===== config.mk =====
export PLATFORM = asap7
export DESIGN_NAME = uns_6x3_div
export DESIGN_NICKNAME = d
export VERILOG_FILES = /design/src/rtl/uns_6x3_div.sv
export SDC_FILE = /design/constraint.sdc
export NUM_CORES = 1
export LEC_CHECK = 0
export BUFFER_PORTS_ARGS = -buffer_cell BUFx4_ASAP7_75t_R
export CAP_MARGIN = 0
export CORE_MARGIN = 2
export CORE_UTILIZATION = 50
export CORNER = TC
export DETAILED_ROUTE_END_ITERATION = 10
export PLACE_DENSITY_LB_ADDON = 0.08
export RECOVER_POWER = 50
export SYNTH_ARGS = -nofsm -noshare
export SYNTH_HDL_FRONTEND = slang
export SYNTH_SLANG_ARGS = --single-unit

===== constraint.sdc =====
# times in ps, capacitances in fF
create_clock -name SYS_CLOCK -period 305 [get_ports SYS_CLOCK]
set_input_delay 0 -clock SYS_CLOCK [delete_from_list [all_inputs] [get_ports SYS_CLOCK]]
set_output_delay 0 -clock SYS_CLOCK [all_outputs]
set_load 5 [all_outputs]

===== src/rtl/uns_6x3_div.sv =====
// uns_6x3_div: sequential unsigned restoring divider producing one quotient bit per clock.
// Optional macro UNS_DIV_EARLY_EXIT_EN: when A < B the COMPUTE phase is skipped and INIT finishes directly.
module uns_6x3_div #(
    parameter int DIVIDEND_WIDTH = 6,
    parameter int DIVISOR_WIDTH  = 3
) (
    input  logic                      SYS_CLOCK,
    input  logic                      FSM_ARESET,
    input  logic                      GO,
    input  logic [DIVIDEND_WIDTH-1:0] A,
    input  logic [DIVISOR_WIDTH-1:0]  B,
    output logic                      READY,
    output logic                      INIT,
    output logic                      COMPUTE,
    output logic                      RES,
    output logic [DIVIDEND_WIDTH-1:0] Q_REG,
    output logic [DIVISOR_WIDTH-1:0]  R_REG,
    output logic                      DIV_ZERO
);

    localparam int CW = $clog2(DIVIDEND_WIDTH + 1);
`ifdef UNS_DIV_EARLY_EXIT_EN
    localparam int MW = (DIVIDEND_WIDTH > DIVISOR_WIDTH) ? DIVIDEND_WIDTH : DIVISOR_WIDTH;
`endif

    typedef enum logic [1:0] {
        ST_IDLE,
        ST_INIT,
        ST_COMPUTE,
        ST_RES
    } state_t;

    state_t                    state_q, state_d;
    logic [DIVIDEND_WIDTH-1:0] aq_q, aq_d;
    logic [DIVISOR_WIDTH-1:0]  d_q, d_d;
    logic [DIVISOR_WIDTH-1:0]  p_q, p_d;
    logic [CW-1:0]             cnt_q, cnt_d;
    logic [DIVIDEND_WIDTH-1:0] q_reg_q, q_reg_d;
    logic [DIVISOR_WIDTH-1:0]  r_reg_q, r_reg_d;
    logic                      div_zero_q, div_zero_d;

    // The partial remainder is always below D after a step, so its extra
    // top bit is only needed in the widened trial value, not in storage.
    logic [DIVISOR_WIDTH:0]    trial;
    logic                      fits;

    assign trial = {p_q, aq_q[DIVIDEND_WIDTH-1]};
    assign fits  = (trial >= {1'b0, d_q});

    assign READY    = (state_q == ST_IDLE);
    assign INIT     = (state_q == ST_INIT);
    assign COMPUTE  = (state_q == ST_COMPUTE);
    assign RES      = (state_q == ST_RES);
    assign Q_REG    = q_reg_q;
    assign R_REG    = r_reg_q;
    assign DIV_ZERO = div_zero_q;

    always_ff @(posedge SYS_CLOCK or posedge FSM_ARESET) begin
        if (FSM_ARESET) begin
            state_q    <= ST_IDLE;
            aq_q       <= '0;
            d_q        <= '0;
            p_q        <= '0;
            cnt_q      <= '0;
            q_reg_q    <= '0;
            r_reg_q    <= '0;
            div_zero_q <= 1'b0;
        end else begin
            state_q    <= state_d;
            aq_q       <= aq_d;
            d_q        <= d_d;
            p_q        <= p_d;
            cnt_q      <= cnt_d;
            q_reg_q    <= q_reg_d;
            r_reg_q    <= r_reg_d;
            div_zero_q <= div_zero_d;
        end
    end

    always_comb begin
        state_d    = state_q;
        aq_d       = aq_q;
        d_d        = d_q;
        p_d        = p_q;
        cnt_d      = cnt_q;
        q_reg_d    = q_reg_q;
        r_reg_d    = r_reg_q;
        div_zero_d = div_zero_q;

        case (state_q)
            ST_IDLE: begin
                if (GO) begin
                    aq_d    = A;
                    d_d     = B;
                    state_d = ST_INIT;
                end
            end

            ST_INIT: begin
                p_d   = '0;
                cnt_d = CW'(DIVIDEND_WIDTH);
                if (d_q == '0) begin
                    state_d    = ST_RES;
                    q_reg_d    = '1;
                    r_reg_d    = '0;
                    div_zero_d = 1'b1;
                end else begin
`ifdef UNS_DIV_EARLY_EXIT_EN
                    if (MW'(aq_q) < MW'(d_q)) begin
                        state_d    = ST_RES;
                        q_reg_d    = '0;
                        r_reg_d    = DIVISOR_WIDTH'(aq_q);
                        div_zero_d = 1'b0;
                    end else begin
                        state_d = ST_COMPUTE;
                    end
`else
                    state_d = ST_COMPUTE;
`endif
                end
            end

            ST_COMPUTE: begin
                p_d   = fits ? DIVISOR_WIDTH'(trial - {1'b0, d_q}) : DIVISOR_WIDTH'(trial);
                aq_d  = {aq_q[DIVIDEND_WIDTH-2:0], fits};
                cnt_d = cnt_q - CW'(1);
                // Last quotient bit: publish the finished quotient and remainder.
                if (cnt_q == CW'(1)) begin
                    state_d    = ST_RES;
                    q_reg_d    = {aq_q[DIVIDEND_WIDTH-2:0], fits};
                    r_reg_d    = p_d;
                    div_zero_d = 1'b0;
                end
            end

            ST_RES: begin
                state_d = ST_IDLE;
            end

            default: begin
                state_d = ST_IDLE;
            end
        endcase
    end

endmodule


# Word-level counts from Yosys, hierarchy flattened
# Index checks and enable logic that the tools add are counted.
word_totals:
  ff_bits: 27
  elab_cells: 44
  input_bits: 12
  out_inout_bits: 14
classes:
  n_mux: 18
  n_lt_le_gt_ge: 1
  n_eq_ne: 7
  n_reduce_logical: 8
  add_sub_neg: 2
ops:
  columns: ["op", "n"]
  rows:
  - ["case mux 6 bit (2 select lines)", 2]
  - ["two-way mux 6 bit", 3]
  - ["case mux 3 bit (2 select lines)", 3]
  - ["two-way mux 3 bit", 3]
  - ["case mux 2 bit (4 select lines)", 1]
  - ["AND reduction 2 bit", 3]
  - ["equality test 2 bit, second input constant", 2]
  - ["greater-or-equal comparator 4 x 3 -> 1 bit", 1]
  - ["two-way mux 2 bit", 2]
  - ["!= test 2 x 1 -> 1 bit, second input constant", 2]
  - ["nonzero test 2 bit", 2]
  - ["equality test 3 x 1 -> 1 bit, second input constant", 1]
  - ["zero test 3 bit", 1]
  - ["two-way mux 1 bit", 3]
  - ["AND reduction 3 bit", 1]
  - ["subtractor 3 x 1 -> 3 bit, second input constant", 1]
  - ["subtractor 3 bit", 1]
  - ["equality test 2 x 1 -> 1 bit, second input constant", 1]
  - ["zero test 2 bit", 1]
  - ["!= test 2 bit, second input constant", 1]
  - ["case mux 1 bit (2 select lines)", 1]

# Depth between registers and ports, before layout
# Gate-level depths: netlist (run 1).
logic_depth:
  depth_word: 4
  ltp_mapped: 7
  depth_no_buf: 7

# Least setup slack after synthesis (run 1)
# OpenSTA, ideal clock, no wires.
synth_timing:
  kind: "reg-to-reg"
  start: "register d_q[0]"
  end: "register r_reg_q[2] (netlist: R_REG[2])"
  path_stages_with_launch: 8
  path_slack_ps: 33.7
  arrival_ps: 243.4
  synth_period_minus_slack_ps: 271.3
  required_ps: 277.1
  cell_sequence: "DFFASRHQNx1 INVx1 NAND2x1 FAx1 XOR2x2 OR3x1 AO21x1 OAI21x1"
synth_between:
  elab_chain_cells: 4
  elab_cells_between_ends: 8
synth_rtl:
  columns: ["item", "line_no", "source"]
  rows:
  - ["start, declared", "35", "logic [DIVISOR_WIDTH-1:0] d_q, d_d;"]
  - ["start signal, assigned", "62", "d_q <= '0;"]
  - ["start signal, assigned", "71", "d_q <= d_d;"]
  - ["greater-or-equal comparator 4 x 3 -> 1 bit or subtractor 3 bit (tied branches)", "48, 124", null]
  - ["two-way mux 3 bit", "124", "p_d = fits ? DIVISOR_WIDTH'(trial - {1'b0, d_q}) : DIVISOR_WIDTH'(trial);"]
  - ["two-way mux 3 bit", "128", "if (cnt_q == CW'(1)) begin"]
  - ["case mux 3 bit (2 select lines)", "90", "case (state_q)"]
  - ["end signal, assigned", "75", "r_reg_q <= r_reg_d;"]
  - ["end, declared", "39", "logic [DIVISOR_WIDTH-1:0] r_reg_q, r_reg_d;"]
# Parallel ways exist; a longest one is shown, timed or not. The select of a mux whose other input is x is not followed.
# A chain may end at the register's enable or synchronous reset.

# Worst setup path in the final report (run 1)
# Same ends and word-level chain as after synthesis.

==> flow_summary.toml, run 1 <==
[worst_setup_path]
reg2reg_slack_ps = 21
cp_cell_sequence = "INVx1 -> NAND2x1 -> FAx1 -> XOR2x2 -> OR3x1 -> AO21x1 -> OAI21x1"
reg2reg_depth = 7
r2r_start = "d_q[0]"
crit_family = "flip-flops"
reg2reg_to = "R_REG[2]"
critPathLaunchType = "flip-flop"
worst-path-buf-inv = 1
crit_type = "reg2reg"
worst-path-stages = 7
crit_required_ps = 342
cpPeakStageDelay_ps = 77
arrival_ps = 321
path_max_fanout = 3
cp-end-kind = "flip-flop"
cp_slowest_cell = "DFFASRHQNx1"

[worst_hold_path]
hold_class = "in2reg"
holdPathEnd = "aq_q[2]"
holdCritStartpoint = "A[2]"
min_delay_path_depth = 4

[global_route]
grt_max_degree = 28
grt_pass1_vias = 1540
grt_overflow_total = 0
track_usage_pct = 4.89
grt_pass1_wl_um = 731

[power_and_ir_drop]
peakVddDrop_uv = 4820
power_uw = 667
powerDensity_nw_per_um2 = 23500
leakage_nw = 18.2

[yosys]
yosysWarnings = 1
postSynthAreaPerCell_sq_um = 0.145
yosysSeqAreaShare_pct = 46.0
synth-seq-cells = 27
ys_types = 31
syn-cell-area_sq_um = 22.2
synth_cells = 153

[clock_network]
numCtsBuffers = 3
h-tree-depth = 1
clk_pin_slew_ps = 50
clock_sinks = 27
clk_path_buf_depth = 2
clk-insertion-delay-late_ps = 54
post-cts-setup-buffers = 0
cts_tree = "done"
cts_root_buf = "BUFx2"

[timing]
relSlewSlack_pct = 27.3
worstMarginPinSlew_ps = 233
tns_ps = 0
worst_slack_ps = 21.0
finalHoldViolCount = 0
fin_crit_sh_pct = 93.1
slew_viol_final = 0
whs_ps = 0.438
setup_viol = 0
period_minus_slack_ps = 284
rsz0062_at_grt = "false"
skew_ps = 6.78
fmax_ghz = 3.52

[floorplanning]
die_w_um = 10.7
core-area_sq_um = 42.7
ioPinCount = 26
start_util_pct = 52.1
die_area_sq_um = 114
die_h_um = 10.7
row_count = 24

[layout]
mostFrequentLayoutCell = "INVx1"
post-route-util_pct = 66.6
antenna_cells = 0
fin_nets = 233
final_cell_mix = "INVx1 (32), DFFASRHQNx1 (27), TIEHIx1 (27)"
final_area_sq_um = 28.4
areaGrowthSynthToFinish_pct = 27.9
finalNonFillerCells = 267
drive_gt1_share_pct = 31.1

[drt]
via_count = 1652
dr.pass1.iters = 2
wl_m2_um = 161
wl_m4_um = 34
drc = 0
avgRoutedWirePerCell_um = 1.70
first_iter_violations = 81
via_per_inst = 6.19
drt_wl_total_um = 455
wl_m3_um = 239
postRouteAntennaNets = 0

[placed_design]
place_ws_ps = 21.8
gp_congestion = 0.512
dpl_cell_area_sq_um = 27.0
placed_cells = 249
port_buffers = 25
dpl.hpwl_um = 344

[outcome]
status = "finished, final reports clean"

[job]
cap_violations = 0
==> sequential cells by signal, summed over array words and instances, names as in the netlist <==
register and count:
Q_REG 6, aq_q 6, R_REG 3, cnt_q 3
d_q 3, p_q 3, state_q 2, DIV_ZERO 1
==> metal layers <==
layer  track usage [%]  part of all wire (%)  vias up
M7                   0                     0        -
M6                   0                     0        0
M5                1.33                   4.2        0
M4                1.54                   7.5       17
M3                10.4                    53       93
M2                10.3                    35      920
M1                   -                     -      622
==> worst max-delay path by stage <==
stage	startpoint	end	slack [ps]
floorplan	d_q[0]	R_REG[2]	34
global placement	d_q[0]	R_REG[2]	29
detailed placement	d_q[0]	R_REG[2]	22
CTS	d_q[0]	R_REG[2]	21
global route	d_q[0]	R_REG[2]	9
finish	d_q[0]	R_REG[2]	21
==> cell usage after synthesis (all sizes together) <==
cell | count | share of area, %
XNOR2 | 1 | 0.72
OA22 | 2 | 1.3
BUF | 7 | 3.0
AO31 | 1 | 1.0
TIEHI | 1 | 0.20
XOR2 | 2 | 1.4
OA21 | 4 | 1.8
OA211 | 1 | 0.52
AO22 | 8 | 4.7
AO32 | 5 | 2.6
MAJ | 1 | 0.59
NAND2 | 9 | 3.5
NOR2 | 2 | 1.0
AND2 | 3 | 1.2
INV | 33 | 6.6
AND5 | 3 | 3.9
OAI22 | 1 | 0.66
OR4 | 1 | 0.46
OR3 | 3 | 1.2
OAI21 | 3 | 1.6
AND3 | 3 | 1.2
AO21 | 15 | 5.9
OR2 | 1 | 0.39
AND4 | 6 | 2.8
AOI21 | 9 | 4.7
DFFASRHQN | 27 | 46
FA | 1 | 0.92
==> cells by family (layout without fill, tap and decap cells) <==
logic type	Yosys count	count (layout)	share of synthesized area (%)
AOI/OAI and AO/OA	49	49	24.9
buffers and inverters	40	80	9.57
and+or+nand+nor	31	31	15.7
DFF	27	27	46.0
xor gates and xnor gates	3	3	2.16
adders and majority gates	2	2	1.51
other	1	27	0.197
==> where the power goes <==
group / leakage (nW) / internal, mW / switching [mW]
logic: 12.9 / 0.177 / 0.209
clock network: 0.512 / 0.0240 / 0.0333
registers: 4.72 / 0.177 / 0.0472
==> what timing repair did <==
| item | in CTS | in global routing |
|---|---|---|
| hold buffers | 12 | 2 |
| endpoints found under the hold margin | 9 | 2 |
| gates resized for setup | 0 | 0 |
==> final cells by class <==
cell class                 instances  area, sq um
tap                               48         1.40
clock buffer                       4        0.423
sequential                        27         10.2
inverter                          33         1.46
timing repair buffer              43         3.91
fill                             238         14.2
multi-input combinational         85         9.84
tie                               27         1.18
==> worst register-to-register path, stage delays in order, from the launching register on <==
cell         delay, ps
DFFASRHQNx1         77
INVx1               27
NAND2x1             16
FAx1                41
XOR2x2              38
OR3x1               29
AO21x1              28
OAI21x1             14
Note: power is estimated with default switching activity, not from simulation.
==> inputs of run 2 (changes only) <==
--- a/config.mk
+++ b/config.mk
@@ -13,6 +13,7 @@
 export DETAILED_ROUTE_END_ITERATION = 10
 export PLACE_DENSITY_LB_ADDON = 0.08
 export RECOVER_POWER = 50
+export REMOVE_ABC_BUFFERS = 1
 export SYNTH_ARGS = -nofsm -noshare
 export SYNTH_HDL_FRONTEND = slang
 export SYNTH_SLANG_ARGS = --single-unit
==> run 2 against run 1 <==
Effect of this change: setup slack lost 1.4 ps; largest cell class unchanged; critical endpoint unchanged; sequential share of layout area grew 0.092 points; via count shrank 0.79%; largest power group unchanged.
==> flow_summary.toml, run 2 (synthesis results as in run 1) <==
[worst_setup_path]
reg2reg_to = "R_REG[2]"
arrival_ps = 323
crit_family = "flip-flops"
path_max_fanout = 3
worst-path-stages = 7
crit_type = "reg2reg"
cpPeakStageDelay_ps = 76
worst-path-buf-inv = 1
critPathLaunchType = "flip-flop"
crit_start = "d_q[0]"
crit_required_ps = 343
cp_cell_sequence = "INVx1 -> NAND2x1 -> FAx1 -> XOR2x2 -> OR3x1 -> AO21x1 -> OAI21x1"
endpoint = "R_REG[2]"
r2r_start = "d_q[0]"
cp-end-kind = "flip-flop"
cp_slowest_cell = "DFFASRHQNx1"
reg2reg_slack_ps = 20
reg2reg_depth = 7

[timing]
worst_slack_ps = 19.6
finalHoldViolCount = 0
relSlewSlack_pct = 29.2
fin_crit_sh_pct = 93.6
slew_viol_final = 0
skew_ps = 4.79
period_minus_slack_ps = 285
worstMarginPinSlew_ps = 227
rsz0062_at_grt = "false"
setup_viol = 0
fmax_ghz = 3.50

[global_route]
track_usage_pct = 5.05
grt_overflow_total = 0
grt_pass1_vias = 1527
grt_max_degree = 28
grt_pass1_wl_um = 741

[layout]
antenna_cells = 0
fin_nets = 232
areaGrowthSynthToFinish_pct = 27.5
drive_gt1_share_pct = 30.7
fillers = 228
mostFrequentLayoutCell = "INVx1"
final_cell_mix = "INVx1 (32), DFFASRHQNx1 (27), TIEHIx1 (27)"

[floorplanning]
core-area_sq_um = 42.7
die_h_um = 10.7
die_w_um = 10.7
start_util_pct = 52.1
row_count = 24
die_area_sq_um = 114
ioPinCount = 26

[clock_network]
cts_root_buf = "BUFx2"
clock_sinks = 27
h-tree-depth = 1
clk_path_buf_depth = 2
numCtsBuffers = 3
clk-insertion-delay-late_ps = 52
cts_tree = "done"
clk_pin_slew_ps = 48

[power_and_ir_drop]
leakage_nw = 18.1
power_uw = 668
peakVddDrop_uv = 4780
powerDensity_nw_per_um2 = 23500

[placed_design]
place_ws_ps = 21.7
gp_congestion = 0.504
dpl.hpwl_um = 339
port_buffers = 25

[drt]
dr.pass1.iters = 2
via_count = 1639
drc = 0
drt_wl_total_um = 455
avgRoutedWirePerCell_um = 1.71
via_per_inst = 6.16
postRouteAntennaNets = 0
first_iter_violations = 58

[worst_hold_path]
hold_class = "in2reg"

[outcome]
status = "finished, final reports clean"

[job]
cap_violations = 0
## run 2: changes by cell type in the layout (fill, tap and decap cells not counted)
| cell | change |
|---|---|
| BUFx2 | -1 |
## run 2: per-stage QoR
stage                     std cells  util, %  hold slack (ps)  TNS [ps]  cell area (sq um)
after global placement          249     63.3             34.7         0               27.0
after global routing            266     66.5           0.0963         0               28.4
final                           266     66.5            0.394         0               28.4
after detailed placement        249     63.3             35.0         0               27.0
after floorplan                 172        -             10.7      -213               22.7
after CTS                       265     66.3            0.288         0               28.3
## run 2: worst reg2reg max path, stage by stage (launching register included)
cell and delay (ps):
DFFASRHQNx1 76, INVx1 27, NAND2x1 17, FAx1 42, XOR2x2 38, OR3x1 30
AO21x1 28, OAI21x1 14
## run 2: worst min path at each step
stage	from	end	slack [ps]	depth (start not counted)
final	A[3]	aq_q[3]	0.4	4
after global routing	B[0]	d_q[0]	0.1	4
after CTS	A[4]	aq_q[4]	0.3	4
after detailed placement	B[0]	d_q[0]	35	2
after global placement	B[0]	d_q[0]	35	2
after floorplan	B[1]	d_q[1]	11	1
## run 2: cell type report
cell class	instances	area [sq um]	share of cell area (%)
well taps	48	1.40	4.93
clock buffers	4	0.423	1.49
tie cells	27	1.18	4.16
multi-input cells	85	9.84	34.7
flip-flops and latches	27	10.2	36.1
inverters	33	1.46	5.14
repair buffers	42	3.83	13.5
## run 2: repair_timing
item | 4_1_cts | 5_1_grt
endpoints found under the hold margin | 9 | 1
setup buffers | 0 | 0
hold buffers | 12 | 1
gates resized for setup | 0 | 0
endpoints found under the setup margin | 0 | 0
## run 2: layer usage
metal	vias up	wire [um]	global-route usage, %
M7	-	0	0
M6	0	0	0
M5	0	10	1.11
M4	14	43	1.61
M3	107	229	10.4
M2	898	170	11.3
M1	620	-	-
## run 2: power breakdown
part,switching (mW),internal (mW)
Clock,0.0326,0.0240
Sequential,0.0479,0.177
Combinational,0.209,0.177
Total,0.290,0.378
==> inputs of run 3 (changes only) <==
==> constraint.sdc (replaced) <==
# times in ps, capacitances in fF
create_clock -name SYS_CLOCK -period 350 [get_ports SYS_CLOCK]
set_input_delay 0 -clock SYS_CLOCK [delete_from_list [all_inputs] [get_ports SYS_CLOCK]]
set_output_delay 0 -clock SYS_CLOCK [all_outputs]
set_load 5 [all_outputs]
==> run 3 against run 2 <==
Effect of this change: fmax increased by 0.45%; core utilization decreased by 0.44 points; clock skew increased by 0.13 ps; die area unchanged.
==> flow_summary.toml, run 3 (synthesis results as in run 1) <==
[outcome]
status = "finished, final reports clean"

[drt]
drc = 0
avgRoutedWirePerCell_um = 1.65
wl_m4_um = 45
via_count = 1640
wl_m2_um = 159
dr.pass1.iters = 2
drt_wl_total_um = 437
first_iter_violations = 57
via_per_inst = 6.19
wl_m3_um = 223
postRouteAntennaNets = 0

[layout]
post-route-util_pct = 66.0
fillers = 225
multi_input_area_sq_um = 9.84
antenna_cells = 0
drive_gt1_share_pct = 30.4
regArea_sq_um = 10.2
final_cell_mix = "INVx1 (32), DFFASRHQNx1 (27), TIEHIx1 (27)"
final_area_sq_um = 28.2
mostFrequentLayoutCell = "INVx1"
finalNonFillerCells = 265
areaGrowthSynthToFinish_pct = 26.7
fin_nets = 231

[clock_network]
clk-insertion-delay-late_ps = 51
cts-resized-gates = 0
cts_tree = "done"
clock_sinks = 27
cts_root_buf = "BUFx2"
numCtsBuffers = 3
clk_pin_slew_ps = 44
clk_path_buf_depth = 2
h-tree-depth = 1

[worst_setup_path]
r2r_start = "d_q[0]"
crit_type = "reg2reg"
critPathLaunchType = "flip-flop"
worst-path-buf-inv = 1
cp_cell_sequence = "INVx1 -> NAND2x1 -> FAx1 -> XOR2x2 -> OR3x1 -> AO21x1 -> OAI21x1"
arrival_ps = 320
reg2reg_to = "R_REG[2]"
cpPeakStageDelay_ps = 76
reg2reg_depth = 7
reg2reg_slack_ps = 66
cp_slowest_cell = "DFFASRHQNx1"
path_max_fanout = 3
crit_required_ps = 386
crit_family = "flip-flops"
cp-end-kind = "flip-flop"

[timing]
whs_ps = 2.31
period_minus_slack_ps = 284
skew_ps = 4.93
fin_crit_sh_pct = 81.2
setup_viol = 0
relSlewSlack_pct = 25.8
finalHoldViolCount = 0
worstMarginPinSlew_ps = 237
rsz0062_at_grt = "false"
fmax_ghz = 3.52
tns_ps = 0
slew_viol_final = 0
worst_slack_ps = 65.9

[worst_hold_path]
holdCritStartpoint = "A[3]"
hold_class = "in2reg"
holdPathEnd = "aq_q[3]"
min_delay_path_depth = 4

[floorplanning]
die_h_um = 10.7
die_area_sq_um = 114
die_w_um = 10.7
ioPinCount = 26
core-area_sq_um = 42.7
start_util_pct = 52.1
row_count = 24

[power_and_ir_drop]
leakage_nw = 17.8
intPower_uw = 321
switching_share_pct = 43.6
p_switching_uw = 248
seq_power_share_pct = 35.2
power_uw = 569
clkPwrFrac_pct = 6.7
share_comb_of_total_power_pct = 58.0
peakVddDrop_uv = 3320
powerDensity_nw_per_um2 = 20200

[placed_design]
place_ws_ps = 66.7
dpl.hpwl_um = 329
dpl_cell_area_sq_um = 27.0
placed_cells = 249
gp_congestion = 0.499
port_buffers = 25

[global_route]
grt_pass1_wl_um = 720
track_usage_pct = 4.81
grt_overflow_total = 0
grt_max_degree = 28
grt_pass1_vias = 1525

[job]
cap_violations = 0
[run 3: cell count changes in the layout (fill, tap and decap cells not counted), sizes merged]
cell,delta
BUF,-1
[run 3: layout make-up]
cell class | instances | share of cell area [%]
clock buffers | 4 | 1.03
multi-input cells | 85 | 34.9
repair buffers | 41 | 13.4
flip-flops and latches | 27 | 36.3
tie cells | 27 | 4.19
well taps | 48 | 4.97
inverters | 33 | 5.17
[run 3: worst max path at each step]
stage                     endpoint       start  cells past startpoint
after floorplan            aq_q[0]  state_q[1]                      5
after global placement    R_REG[2]      d_q[0]                      7
after detailed placement  R_REG[2]      d_q[0]                      7
after CTS                 R_REG[2]      d_q[0]                      7
after global routing          INIT  state_q[0]                      4
final                     R_REG[2]      d_q[0]                      7
[run 3: layer usage]
layer	share of wire, %	up-vias	GRT usage, %
M4	10	14	1.93
M5	2.1	0	0.995
M7	0	-	0
M6	0	0	0
M1	-	618	-
M3	51	105	9.84
M2	36	903	10.5
[run 3: tightest hold or removal path, cell delays in order]
cell and delay [ps]:
BUFx2 15, BUFx4 24, AO22x1 18, AO21x1 19
[run 3: power groups by stage]
stage | Clock [mW] | Combinational, mW | Sequential, mW
after floorplan | 0 | 0.243 | 0.209
after global placement | 0 | 0.325 | 0.203
after detailed placement | 0 | 0.329 | 0.205
after CTS | 0.0390 | 0.332 | 0.201
after global routing | 0.0411 | 0.347 | 0.205
final | 0.0382 | 0.330 | 0.200
[run 3: repair_timing]
action	in CTS	in global routing
hold endpoints to repair	9	0
setup buffers	0	0
hold buffers	12	0
